--- src/rtl/c_mac_feeder.sv ---
// Operand feeder for one complex MAC: buffers VLEN operand pairs, clears the MAC,
// streams the pairs with mac_en, waits for the dot product and hands it downstream.
module c_mac_feeder #(
    parameter int N       = 16,
    parameter int VLEN    = 4,
    parameter int ACC_W   = 32,
    parameter int TIMEOUT = 32
) (
    input  logic             clk,
    input  logic             rst,
    input  logic             ld_valid,
    output logic             ld_ready,
    input  logic [N-1:0]     ld_ar,
    input  logic [N-1:0]     ld_ai,
    input  logic [N-1:0]     ld_br,
    input  logic [N-1:0]     ld_bi,
    output logic             mac_clear,
    output logic             mac_en,
    output logic [N-1:0]     mac_ar,
    output logic [N-1:0]     mac_ai,
    output logic [N-1:0]     mac_br,
    output logic [N-1:0]     mac_bi,
    input  logic             mac_result_valid,
    input  logic [ACC_W-1:0] mac_r_out,
    input  logic [ACC_W-1:0] mac_i_out,
    output logic             res_valid,
    input  logic             res_ready,
    output logic [ACC_W-1:0] res_r,
    output logic [ACC_W-1:0] res_i,
    output logic             err_timeout,
    output logic             err_spurious,
    input  logic             err_clr
);

    localparam int IDX_W = (VLEN > 1) ? $clog2(VLEN) : 1;
    localparam int TMR_W = (TIMEOUT > 1) ? $clog2(TIMEOUT) : 1;

    // Handshakes: a transfer happens on a rising clk edge where valid && ready;
    // valid holds its payload stable until then, ready may change freely.
    typedef enum logic [2:0] {
        S_FILL,
        S_CLEAR,
        S_ISSUE,
        S_WAIT,
        S_OUT
    } state_t;

    state_t           state, state_nxt;
    logic [IDX_W-1:0] wr_idx, wr_idx_nxt;
    logic [IDX_W-1:0] rd_idx, rd_idx_nxt;
    logic [TMR_W-1:0] timer, timer_nxt;
    logic             aborting, aborting_nxt;
    logic             accept;
    logic             capture;
    logic             timeout_evt;
    logic             spurious_evt;
    logic [4*N-1:0]   pair_buf [VLEN];

    assign accept       = ld_valid && ld_ready;
    assign spurious_evt = mac_result_valid && (state != S_WAIT);

    always_comb begin
        state_nxt    = state;
        wr_idx_nxt   = wr_idx;
        rd_idx_nxt   = rd_idx;
        timer_nxt    = timer;
        aborting_nxt = aborting;
        capture      = 1'b0;
        timeout_evt  = 1'b0;
        unique case (state)
            S_FILL: begin
                if (accept) begin
                    if (wr_idx == IDX_W'(VLEN - 1)) begin
                        wr_idx_nxt = '0;
                        state_nxt  = S_CLEAR;
                    end else begin
                        wr_idx_nxt = wr_idx + IDX_W'(1);
                    end
                end
            end
            S_CLEAR: begin
                // A clear that follows a timeout discards the buffer instead of issuing.
                rd_idx_nxt   = '0;
                aborting_nxt = 1'b0;
                state_nxt    = aborting ? S_FILL : S_ISSUE;
            end
            S_ISSUE: begin
                if (rd_idx == IDX_W'(VLEN - 1)) begin
                    rd_idx_nxt = '0;
                    timer_nxt  = '0;
                    state_nxt  = S_WAIT;
                end else begin
                    rd_idx_nxt = rd_idx + IDX_W'(1);
                end
            end
            S_WAIT: begin
                // A result on the final timer cycle still wins over the timeout.
                if (mac_result_valid) begin
                    capture   = 1'b1;
                    state_nxt = S_OUT;
                end else if (timer == TMR_W'(TIMEOUT - 1)) begin
                    timeout_evt  = 1'b1;
                    aborting_nxt = 1'b1;
                    state_nxt    = S_CLEAR;
                end else begin
                    timer_nxt = timer + TMR_W'(1);
                end
            end
            S_OUT: begin
                if (res_ready) begin
                    state_nxt = S_FILL;
                end
            end
            default: state_nxt = S_FILL;
        endcase
    end

    always_ff @(posedge clk) begin
        if (rst) begin
            state        <= S_FILL;
            wr_idx       <= '0;
            rd_idx       <= '0;
            timer        <= '0;
            aborting     <= 1'b0;
            ld_ready     <= 1'b0;
            mac_clear    <= 1'b0;
            mac_en       <= 1'b0;
            mac_ar       <= '0;
            mac_ai       <= '0;
            mac_br       <= '0;
            mac_bi       <= '0;
            res_valid    <= 1'b0;
            res_r        <= '0;
            res_i        <= '0;
            err_timeout  <= 1'b0;
            err_spurious <= 1'b0;
        end else begin
            state     <= state_nxt;
            wr_idx    <= wr_idx_nxt;
            rd_idx    <= rd_idx_nxt;
            timer     <= timer_nxt;
            aborting  <= aborting_nxt;
            // Outputs are registered copies of what the next state asks for.
            ld_ready  <= (state_nxt == S_FILL);
            mac_clear <= (state_nxt == S_CLEAR);
            mac_en    <= (state_nxt == S_ISSUE);
            res_valid <= (state_nxt == S_OUT);
            if (state_nxt == S_ISSUE) begin
                {mac_ar, mac_ai, mac_br, mac_bi} <= pair_buf[rd_idx_nxt];
            end
            if (capture) begin
                res_r <= mac_r_out;
                res_i <= mac_i_out;
            end
            err_timeout  <= timeout_evt  || (err_timeout  && !err_clr);
            err_spurious <= spurious_evt || (err_spurious && !err_clr);
        end
    end

    always_ff @(posedge clk) begin
        if (accept) begin
            pair_buf[wr_idx] <= {ld_ar, ld_ai, ld_br, ld_bi};
        end
    end

endmodule

--- config.mk ---
export PLATFORM = ihp-sg13g2
export DESIGN_NAME = c_mac_feeder
export DESIGN_NICKNAME = d
export VERILOG_FILES = /design/src/rtl/c_mac_feeder.sv
export SDC_FILE = /design/constraint.sdc
export NUM_CORES = 1
export LEC_CHECK = 0
export BUFFER_PORTS_ARGS = -buffer_cell sg13g2_buf_4
export CORE_MARGIN = 20
export CORE_UTILIZATION = 50
export CTS_CLUSTER_SIZE = 6
export DETAILED_ROUTE_END_ITERATION = 8
export GPL_ROUTABILITY_DRIVEN = 0
export PLACE_DENSITY = 0.74
export SLEW_MARGIN = 20
export SYNTH_ARGS = -nofsm -noshare
export SYNTH_HDL_FRONTEND = slang
export SYNTH_SLANG_ARGS = --single-unit
--- constraint.sdc ---
create_clock -name clk -period 1.4 [get_ports clk]
set_input_delay 0.07 -clock clk [delete_from_list [all_inputs] [get_ports clk]]
set_output_delay 0.07 -clock clk [all_outputs]
set_load 0.05 [all_outputs]
==> flow_metrics.env, run 1 <==
export IMPL_finClkSkew_ns=0.00766
export IMPL_n_antenna_cell=0
export IMPL_area_growth_pct=44.7
export IMPL_htree_levels=4
export IMPL_die_area_um2=88600
export IMPL_critPathMaxFanout=6
export IMPL_postSynthAreaPerCell_um2=18.8
export IMPL_initial_core_util=0.509
export IMPL_synth_area_leader_cell="dfrbpq_1"
export IMPL_path_class="flip-flop to flip-flop"
export IMPL_placed_cell_area_um2=40900
export IMPL_p_leak_nw=1530
export IMPL_first_global_vias=15400
export IMPL_worstSetupEndpointType="flip-flop"
export IMPL_run_status="complete, but fails checks"
export IMPL_cts_root_buf="buf_8"
export IMPL_clockBufferDepth=3
export IMPL_synth_flop_cell="dfrbpq_1"
export IMPL_drt_iter0_drc=826
export IMPL_final_common_cell="tiehi"
export IMPL_wl_per_cell_um=26.3
export IMPL_metal4_length_mm=2.26
export IMPL_yosysWarnings=1
export IMPL_cpMaxStageDelayCell="mux4_1"
export IMPL_final_util=0.736
export IMPL_die_height_um=298
export IMPL_clkSlewWorstSetupHoldPaths_ns=0.02
export IMPL_cap_violations=0
export IMPL_syn_area_um2=33200
export IMPL_fin_crit_sh=0.971
export IMPL_start_kind="flip-flop"
export IMPL_timing_fmax_mhz=736
export IMPL_die_x_um=298
export IMPL_irDropWorstVdd_mv=30.9
export IMPL_hold_path_class="input pin to flip-flop"
export IMPL_crit_buf_inv=3
export IMPL_worstMarginPinSlew_ns=0.296
export IMPL_n_fill_cell=2571
export IMPL_drc=0
export IMPL_violations="max-fanout violations"
export IMPL_vias=15000
export IMPL_critical_path_top_delay_family="buffers and inverters"
export IMPL_critPathMaxStageDelay_ns=0.24
export IMPL_crit_required_ns=1.66
export IMPL_setup_viol=0
export IMPL_clk_latency_ns=0.40
export IMPL_wl_metal2_mm=39.9
export IMPL_cts_inserted_buffers=84
export IMPL_fp_row_count=67
export IMPL_final_cell_mix="402 x tiehi, 398 x dfrbpq_1, 328 x o21ai_1"
export IMPL_dp_hpwl_mm=51.5
export IMPL_pwr_density_cell_nw_per_um2=732
export IMPL_grt_overflow_total=0
export IMPL_pre_cts_ws_ns=-0.0635
export IMPL_final_area_um2=48000
export IMPL_drv_fanout=1
export IMPL_grt_pass1_wl_mm=111
export IMPL_ant_nets=0
export IMPL_hold_viol_final=0
export IMPL_cp_common_cell="buf_8"
export IMPL_wl_metal3_mm=31.0
export IMPL_core_um2=65200
export IMPL_top_layer="Metal5"
export IMPL_slew_headroom=0.882
export IMPL_synth_seq_cells=402
export IMPL_io_buffers=267
export IMPL_avgViaCountPerCell=5.38
export IMPL_synth_area_leaders="dfrbpq_1 59%, o21ai_1 9.0%, mux4_1 7.4%"
export IMPL_pin_count=268
export IMPL_syn_inst=1769
export IMPL_arrival_ns=1.62
export IMPL_grt_start_max_net_pins=17
export IMPL_drive_above_1_share=0.174
export IMPL_tapCellCount=0
export IMPL_synth_top_area_share=0.594
export IMPL_cts_sinks=402
export IMPL_track_usage=0.105
export IMPL_drt_total_wl_mm=73.2
export IMPL_fin_crit_ns=1.36
export IMPL_ys_types=32
export IMPL_cts_tree="done"
export IMPL_grt_setup_unrepaired="true"
export IMPL_layout_nets=2903
export IMPL_finalMaxSlewViolations=0
export IMPL_crit_chain="nor3_2 > a21oi_2 > o21ai_1 > buf_8 > buf_8 > buf_8 > mux4_1 > o21ai_1"
export IMPL_antenna_found_initial=0
export IMPL_first_pass_iters=5
export IMPL_ys_seq_area_frac=0.594
export IMPL_fin_ws_ns=0.0410
==> through the flow <==
| step | power [mW] | hold WS (ns) | setup TNS [ns] | instances |
|---|---|---|---|---|
| floorplan | 20.0 | 0.166 | 0 | 2170 |
| global placement | 20.7 | 0.241 | -0.0370 | 2520 |
| detailed placement | 20.9 | 0.243 | -1.69 | 2520 |
| CTS | 35.2 | 0.171 | 0 | 2755 |
| global route | 36.1 | 0.189 | -0.685 | 2783 |
| finish | 35.2 | 0.222 | 0 | 2783 |
==> repair_timing <==
action                                  CTS  global route
hold endpoints to repair                332             0
pin swaps                                 2            12
gates resized for setup                   5            43
hold buffers                            134             0
endpoints found under the setup margin   53           124
setup buffers                             1            28
==> synth_stat cells, types with 10 or more instances <==
library cell and n:
dfrbpq_1 402, o21ai_1 328, nand2_1 325, inv_1 264
buf_1 87, a21oi_1 73, nor2b_1 67, mux2_1 64
mux4_1 64, buf_2 15, buf_8 13, nand2b_1 13
buf_4 12, nor2_1 10
==> report_power, final <==
group | switching [mW] | internal (mW)
sequential | 0.315 | 17.9
combinational | 1.42 | 1.42
clock | 4.06 | 10.0
==> cell type report <==
| type | instances | area (um2) | area share |
|---|---|---|---|
| Tie cell | 402 | 2920 | 0.0608 |
| Multi-Input combinational cell | 974 | 10800 | 0.224 |
| Clock buffer | 100 | 4400 | 0.0917 |
| Sequential cell | 402 | 19700 | 0.411 |
| Timing Repair Buffer | 641 | 8770 | 0.183 |
| Inverter | 264 | 1440 | 0.0299 |
==> path summary, 6_finish.rpt <==
check | from | cells after the start | slack, ns | end
max | state[0] | 8 | 0.04 | mac_bi[4]
min | ld_ar[2] | 4 | 0.22 | pair_buf[0][50]
max reg2reg | state[0] | 8 | 0.04 | mac_bi[4]
min reg2reg | pair_buf[0][44] | 2 | 0.30 | pair_buf[0][44]
==> metal layers <==
metal,vias up,GRT usage
Metal1,7766,-
Metal2,6856,0.273
Metal3,356,0.159
Metal4,6,0.00130
Metal5,-,0
==> state kept, by name (all words and copies together), names as in the netlist, 2 cells and up <==
| signal | count |
|---|---|
| pair_buf | 256 |
| res_i | 32 |
| res_r | 32 |
| mac_ai | 16 |
| mac_ar | 16 |
| mac_bi | 16 |
| mac_br | 16 |
| timer | 5 |
| rd_idx | 2 |
| state | 2 |
| wr_idx | 2 |
==> cell families (layout without fill, tap and decap cells) <==
logic type | count (synthesis) | in the layout | synth area share
xor gates and xnor gates | 2 | 2 | 0.000875
muxes | 128 | 128 | 0.109
and+or+nand+nor | 435 | 435 | 0.102
DFF | 402 | 402 | 0.594
buffers and inverters | 392 | 1005 | 0.0823
AOI/OAI and AO/OA | 409 | 409 | 0.113
other | 1 | 402 | 0.000219
==> worst reg2reg max path: stages, from the launching register on <==
cell and delay, ns:
dfrbpq_2 0.21, nor3_2 0.11, a21oi_2 0.05, o21ai_1 0.16, buf_8 0.15, buf_8 0.11
buf_8 0.09, mux4_1 0.24, o21ai_1 0.10
(Power assumes the default switching activity.)
==> inputs of run 2 (changes only) <==
--- a/config.mk
+++ b/config.mk
@@ -5,7 +5,7 @@
 export SDC_FILE = /design/constraint.sdc
 export NUM_CORES = 1
 export LEC_CHECK = 0
-export BUFFER_PORTS_ARGS = -buffer_cell sg13g2_buf_4
+export BUFFER_PORTS_ARGS = -buffer_cell sg13g2_buf_1
 export CORE_MARGIN = 20
 export CORE_UTILIZATION = 50
 export CTS_CLUSTER_SIZE = 6
==> run 2 against run 1 <==
The flow finishes with violations (max-fanout violations, negative setup slack); clock skew increased by 0.019 ns; clock-buffer cell count is the same; highest routed layer unchanged; combinational power hardly changed.
==> flow_metrics.env, run 2 (synthesized netlist as in run 1, its figures left out) <==
export IMPL_run_status="complete, but fails checks"
export IMPL_violations="max-fanout violations, negative setup slack"
export IMPL_worstSetupEndpointType="flip-flop"
export IMPL_finClkSkew_ns=0.0267
export IMPL_finalMaxSlewViolations=0
export IMPL_crit_required_ns=1.68
export IMPL_cts_root_buf="buf_8"
export IMPL_use_metal2=0.279
export IMPL_hold_path_class="input pin to flip-flop"
export IMPL_track_usage=0.109
export IMPL_largest_reg_flops=256
export IMPL_final_area_um2=46500
export IMPL_grt_pass1_wl_mm=113
export IMPL_drc=0
export IMPL_arrival_ns=1.69
export IMPL_hold_ws_ns=0.127
export IMPL_grt_overflow_total=0
export IMPL_setup_viol=1
export IMPL_hold_viol_final=0
export IMPL_drv_fanout=1
export IMPL_core_um2=65200
export IMPL_htree_levels=4
export IMPL_first_global_vias=15400
export IMPL_metal4_length_mm=3.20
export IMPL_critPathMaxFanout=5
export IMPL_start_kind="flip-flop"
export IMPL_clkSlewWorstSetupHoldPaths_ns=0.02
export IMPL_io_buffers=267
export IMPL_grt_setup_unrepaired="true"
export IMPL_final_cells=2776
export IMPL_cts_sinks=402
export IMPL_p_leak_nw=1580
export IMPL_antenna_found_initial=0
export IMPL_cts_tree="done"
export IMPL_drt_iter0_drc=919
export IMPL_wl_per_cell_um=27.6
export IMPL_fp_row_count=67
export IMPL_pin_count=268
export IMPL_ant_nets=0
export IMPL_irDropWorstVdd_mv=48.2
export IMPL_layout_nets=2896
export IMPL_fin_ws_ns=-0.00251
export IMPL_dp_hpwl_mm=51.4
export IMPL_grtUsagemetal3=0.162
export IMPL_clk_latency_ns=0.42
export IMPL_slew_headroom=0.890
export IMPL_clockBufferDepth=3
export IMPL_fin_tns_setup_ns=-0.00251
export IMPL_die_x_um=298
export IMPL_final_util=0.714
export IMPL_drt_total_wl_mm=76.6
export IMPL_metal4_usage=0.00622
export IMPL_pwr_density_cell_nw_per_um2=757
export IMPL_die_height_um=298
export IMPL_n_fill_cell=2701
export IMPL_wl_metal2_mm=41.7
export IMPL_drive_above_1_share=0.0854
export IMPL_final_cell_mix="402 x tiehi, 396 x dfrbpq_1, 384 x buf_1"
export IMPL_avgViaCountPerCell=5.51
export IMPL_initial_core_util=0.509
export IMPL_first_pass_iters=5
export IMPL_tapCellCount=0
export IMPL_grt_start_max_net_pins=17
export IMPL_reg_largest_list="pair_buf (256), res_i (32), res_r (32)"
export IMPL_dp_cells=2520
export IMPL_final_common_cell="tiehi"
export IMPL_vias=15300
export IMPL_gr_max_usage_layer="Metal2"
export IMPL_fin_crit_ns=1.40
export IMPL_cap_violations=0
export IMPL_placed_cell_area_um2=39000
export IMPL_n_antenna_cell=0
export IMPL_die_area_um2=88600
export IMPL_top_register="pair_buf"
export IMPL_path_class="flip-flop to flip-flop"
export IMPL_wl_metal3_mm=31.5
export IMPL_cts_inserted_buffers=84
export IMPL_worstMarginPinSlew_ns=0.276
export IMPL_fin_crit_sh=1.00
export IMPL_area_growth_pct=40.2
export IMPL_timing_fmax_mhz=713
## run 2: cell count changes in the layout (fill, tap and decap cells not counted), moves of 2 or more
cell | before | now
dfrbpq_2 | 4 | 6
buf_2 | 50 | 40
dlygate4sd3_1 | 134 | 132
buf_8 | 31 | 45
dfrbpq_1 | 398 | 396
nor3_2 | 2 | 4
buf_4 | 288 | 24
nor3_1 | 4 | 2
buf_16 | 102 | 109
buf_1 | 136 | 384
## run 2: what timing repair did
action,4_1_cts,5_1_grt
endpoints found under the hold margin,326,0
hold buffers,132,0
resized for setup,12,86
endpoints found under the setup margin,60,192
pin swaps,1,42
setup buffers,1,26
## run 2: cell type report
cell class | count | area, um2 | area share
sequential | 402 | 19700 | 0.424
multi-input combinational | 974 | 10800 | 0.232
timing repair buffer | 634 | 7260 | 0.156
clock buffer | 100 | 4400 | 0.0946
tie | 402 | 2920 | 0.0627
inverter | 264 | 1440 | 0.0309
## run 2: final timing paths
path	depth (start not counted)	slack (ns)	end	from
worst min register to register	2	0.30	res_r[23]	res_r[23]
worst max-delay path	9	-0.003	mac_ar[11]	state[0]
worst max register to register	9	-0.003	mac_ar[11]	state[0]
worst min-delay path	4	0.13	mac_bi[2]	rst
## run 2: metrics by stage
step                setup WS (ns)  power (mW)
floorplan                  0.0572        20.0
global placement          -0.0410        20.7
detailed placement        -0.0929        20.8
CTS                       0.00225        35.1
global route               -0.117        36.1
finish                   -0.00251        35.2
## run 2: critical path, cell delays in order, from the launching register on
cell      delay, ns
dfrbpq_2       0.22
buf_8          0.09
nand2b_1       0.07
o21ai_1        0.11
a22oi_1        0.11
or3_2          0.27
buf_4          0.12
buf_8          0.08
buf_1          0.08
o21ai_1        0.11
## run 2: metal layers
| layer | part of all wire | vias to the layer above |
|---|---|---|
| Metal5 | 0.0024 | - |
| Metal2 | 0.54 | 6990 |
| Metal4 | 0.042 | 14 |
| Metal3 | 0.41 | 514 |
| Metal1 | - | 7767 |
## run 2: report_power, final
| part | internal [mW] | switching (mW) | total (mW) |
|---|---|---|---|
| registers | 17.9 | 0.325 | 18.3 |
| logic | 1.31 | 1.52 | 2.83 |
| clock network | 10.0 | 4.11 | 14.1 |
==> inputs of run 3 (changes only) <==
==> constraint.sdc (replaced) <==
create_clock -name clk -period 1.79 [get_ports clk]
set_input_delay 0.0895 -clock clk [delete_from_list [all_inputs] [get_ports clk]]
set_output_delay 0.0895 -clock clk [all_outputs]
set_load 0.05 [all_outputs]
==> run 3 against run 2 <==
Largest cell class unchanged; the flow finishes with violations (max-fanout violations); critical endpoint is now mac_ai[3]; sequential power is 22% lower; non-clock buffer count is 37 lower; clock power shrank 22%; highest routed layer unchanged.
==> flow_metrics.env, run 3 (synthesized netlist as in run 1, its figures left out) <==
export IMPL_run_status="complete, but fails checks"
export IMPL_violations="max-fanout violations"
export IMPL_worstSetupEndpointType="flip-flop"
export IMPL_wl_metal2_mm=39.4
export IMPL_grt_pass1_wl_mm=111
export IMPL_n_fill_cell=2834
export IMPL_grt_start_max_net_pins=17
export IMPL_drive_above_1_share=0.0482
export IMPL_clockBufferDepth=3
export IMPL_hold_viol_final=0
export IMPL_area_growth_pct=35.2
export IMPL_cts_setup_buffers=0
export IMPL_fin_tns_setup_ns=0
export IMPL_antenna_found_initial=0
export IMPL_regArea_um2=19700
export IMPL_drc=0
export IMPL_fin_crit_sh=0.922
export IMPL_ant_nets=0
export IMPL_track_usage=0.106
export IMPL_path_class="flip-flop to flip-flop"
export IMPL_wl_per_cell_um=26.5
export IMPL_grt_overflow_total=0
export IMPL_crit_required_ns=2.07
export IMPL_first_global_vias=15400
export IMPL_cts_tree="done"
export IMPL_drt_total_wl_mm=72.4
export IMPL_top_layer="Metal5"
export IMPL_vias=14800
export IMPL_io_buffers=267
export IMPL_clkSlewWorstSetupHoldPaths_ns=0.02
export IMPL_cts_sinks=402
export IMPL_finalMaxSlewViolations=0
export IMPL_finClkSkew_ns=0.00931
export IMPL_htree_levels=4
export IMPL_final_common_cell="buf_1"
export IMPL_layout_nets=2859
export IMPL_pre_cts_ws_ns=0.150
export IMPL_multi_input_area_um2=10700
export IMPL_drt_iter0_drc=880
export IMPL_avgViaCountPerCell=5.41
export IMPL_cap_violations=0
export IMPL_die_height_um=298
export IMPL_dp_hpwl_mm=50.6
export IMPL_die_x_um=298
export IMPL_cts_inserted_buffers=84
export IMPL_final_cell_mix="433 x buf_1, 402 x dfrbpq_1, 402 x tiehi"
export IMPL_pwr_density_cell_nw_per_um2=610
export IMPL_tapCellCount=0
export IMPL_grt_setup_unrepaired="false"
export IMPL_p_leak_nw=1620
export IMPL_core_um2=65200
export IMPL_drv_fanout=1
export IMPL_reg_largest_list="pair_buf (256), res_i (32), res_r (32)"
export IMPL_largest_reg_flops=256
export IMPL_top_register="pair_buf"
export IMPL_arrival_ns=1.93
export IMPL_first_pass_iters=4
export IMPL_clk_latency_ns=0.41
export IMPL_wl_metal3_mm=30.1
export IMPL_critPathMaxFanout=8
export IMPL_metal4_length_mm=2.92
export IMPL_start_kind="flip-flop"
export IMPL_die_area_um2=88600
export IMPL_pin_count=268
export IMPL_cts_root_buf="buf_8"
export IMPL_irDropWorstVdd_mv=13.4
export IMPL_timing_fmax_mhz=606
export IMPL_initial_core_util=0.509
export IMPL_fin_ws_ns=0.140
export IMPL_fp_row_count=67
export IMPL_setup_viol=0
export IMPL_worstMarginPinSlew_ns=0.302
export IMPL_fin_crit_ns=1.65
export IMPL_hold_path_class="input pin to flip-flop"
export IMPL_slew_headroom=0.880
export IMPL_n_antenna_cell=0
[run 3: changes by cell type in the layout (fill, tap and decap cells not counted), moves of 2 or more]
cell	delta
nor3_2	-3
nand2b_2	-2
nand2b_1	+2
buf_8	-40
buf_4	-17
dfrbpq_1	+6
dfrbpq_2	-6
buf_1	+49
buf_2	-20
nor3_1	+3
buf_16	-13
[run 3: cell type report]
class | instances | share of cell area
Clock buffer | 97 | 0.0976
Sequential cell | 402 | 0.439
Tie cell | 402 | 0.0650
Timing Repair Buffer | 597 | 0.127
Inverter | 264 | 0.0320
Multi-Input combinational cell | 974 | 0.239
[run 3: path summary, 6_finish.rpt]
check	slack [ns]	start	endpoint	depth (start not counted)
worst max register to register	0.14	state[0]	mac_ai[3]	8
worst max-delay path	0.14	state[0]	mac_ai[3]	8
worst min register to register	0.29	res_r[27]	res_r[27]	2
worst min-delay path	0.12	mac_result_valid	res_r[27]	4
[run 3: timing repair]
item	CTS	global route
hold buffers	133	0
gates resized for setup	0	1
endpoints found under the setup margin	0	6
hold endpoints to repair	326	0
[run 3: per-layer routing]
metal   global-route usage  up-vias
Metal1                   -     7686
Metal2               0.273     6628
Metal3               0.158      467
Metal4             0.00371       10
Metal5                   0        -
[run 3: where the power goes]
group / internal, mW / switching [mW]
Clock: 7.80 / 3.16
Combinational: 0.995 / 1.13
Sequential: 14.0 / 0.244
[run 3: per-stage QoR]
stage / total power [mW] / std cells / cell area, um2 / utilization / hold slack (ns)
after floorplan: 15.6 / 2170 / 36100 / - / 0.185
after global placement: 16.1 / 2506 / 38300 / 0.588 / 0.257
after detailed placement: 16.2 / 2506 / 38300 / 0.588 / 0.260
after CTS: 27.4 / 2736 / 44900 / 0.688 / 0.0676
after global routing: 28.1 / 2736 / 44900 / 0.688 / 0.109
final: 27.4 / 2736 / 44900 / 0.688 / 0.117
[run 3: worst max-delay path: stages (launching register included)]
cell	delay [ns]
dfrbpq_1	0.25
buf_1	0.15
a21oi_1	0.08
o21ai_1	0.19
buf_8	0.15
buf_2	0.19
buf_8	0.16
mux4_1	0.26
o21ai_1	0.09
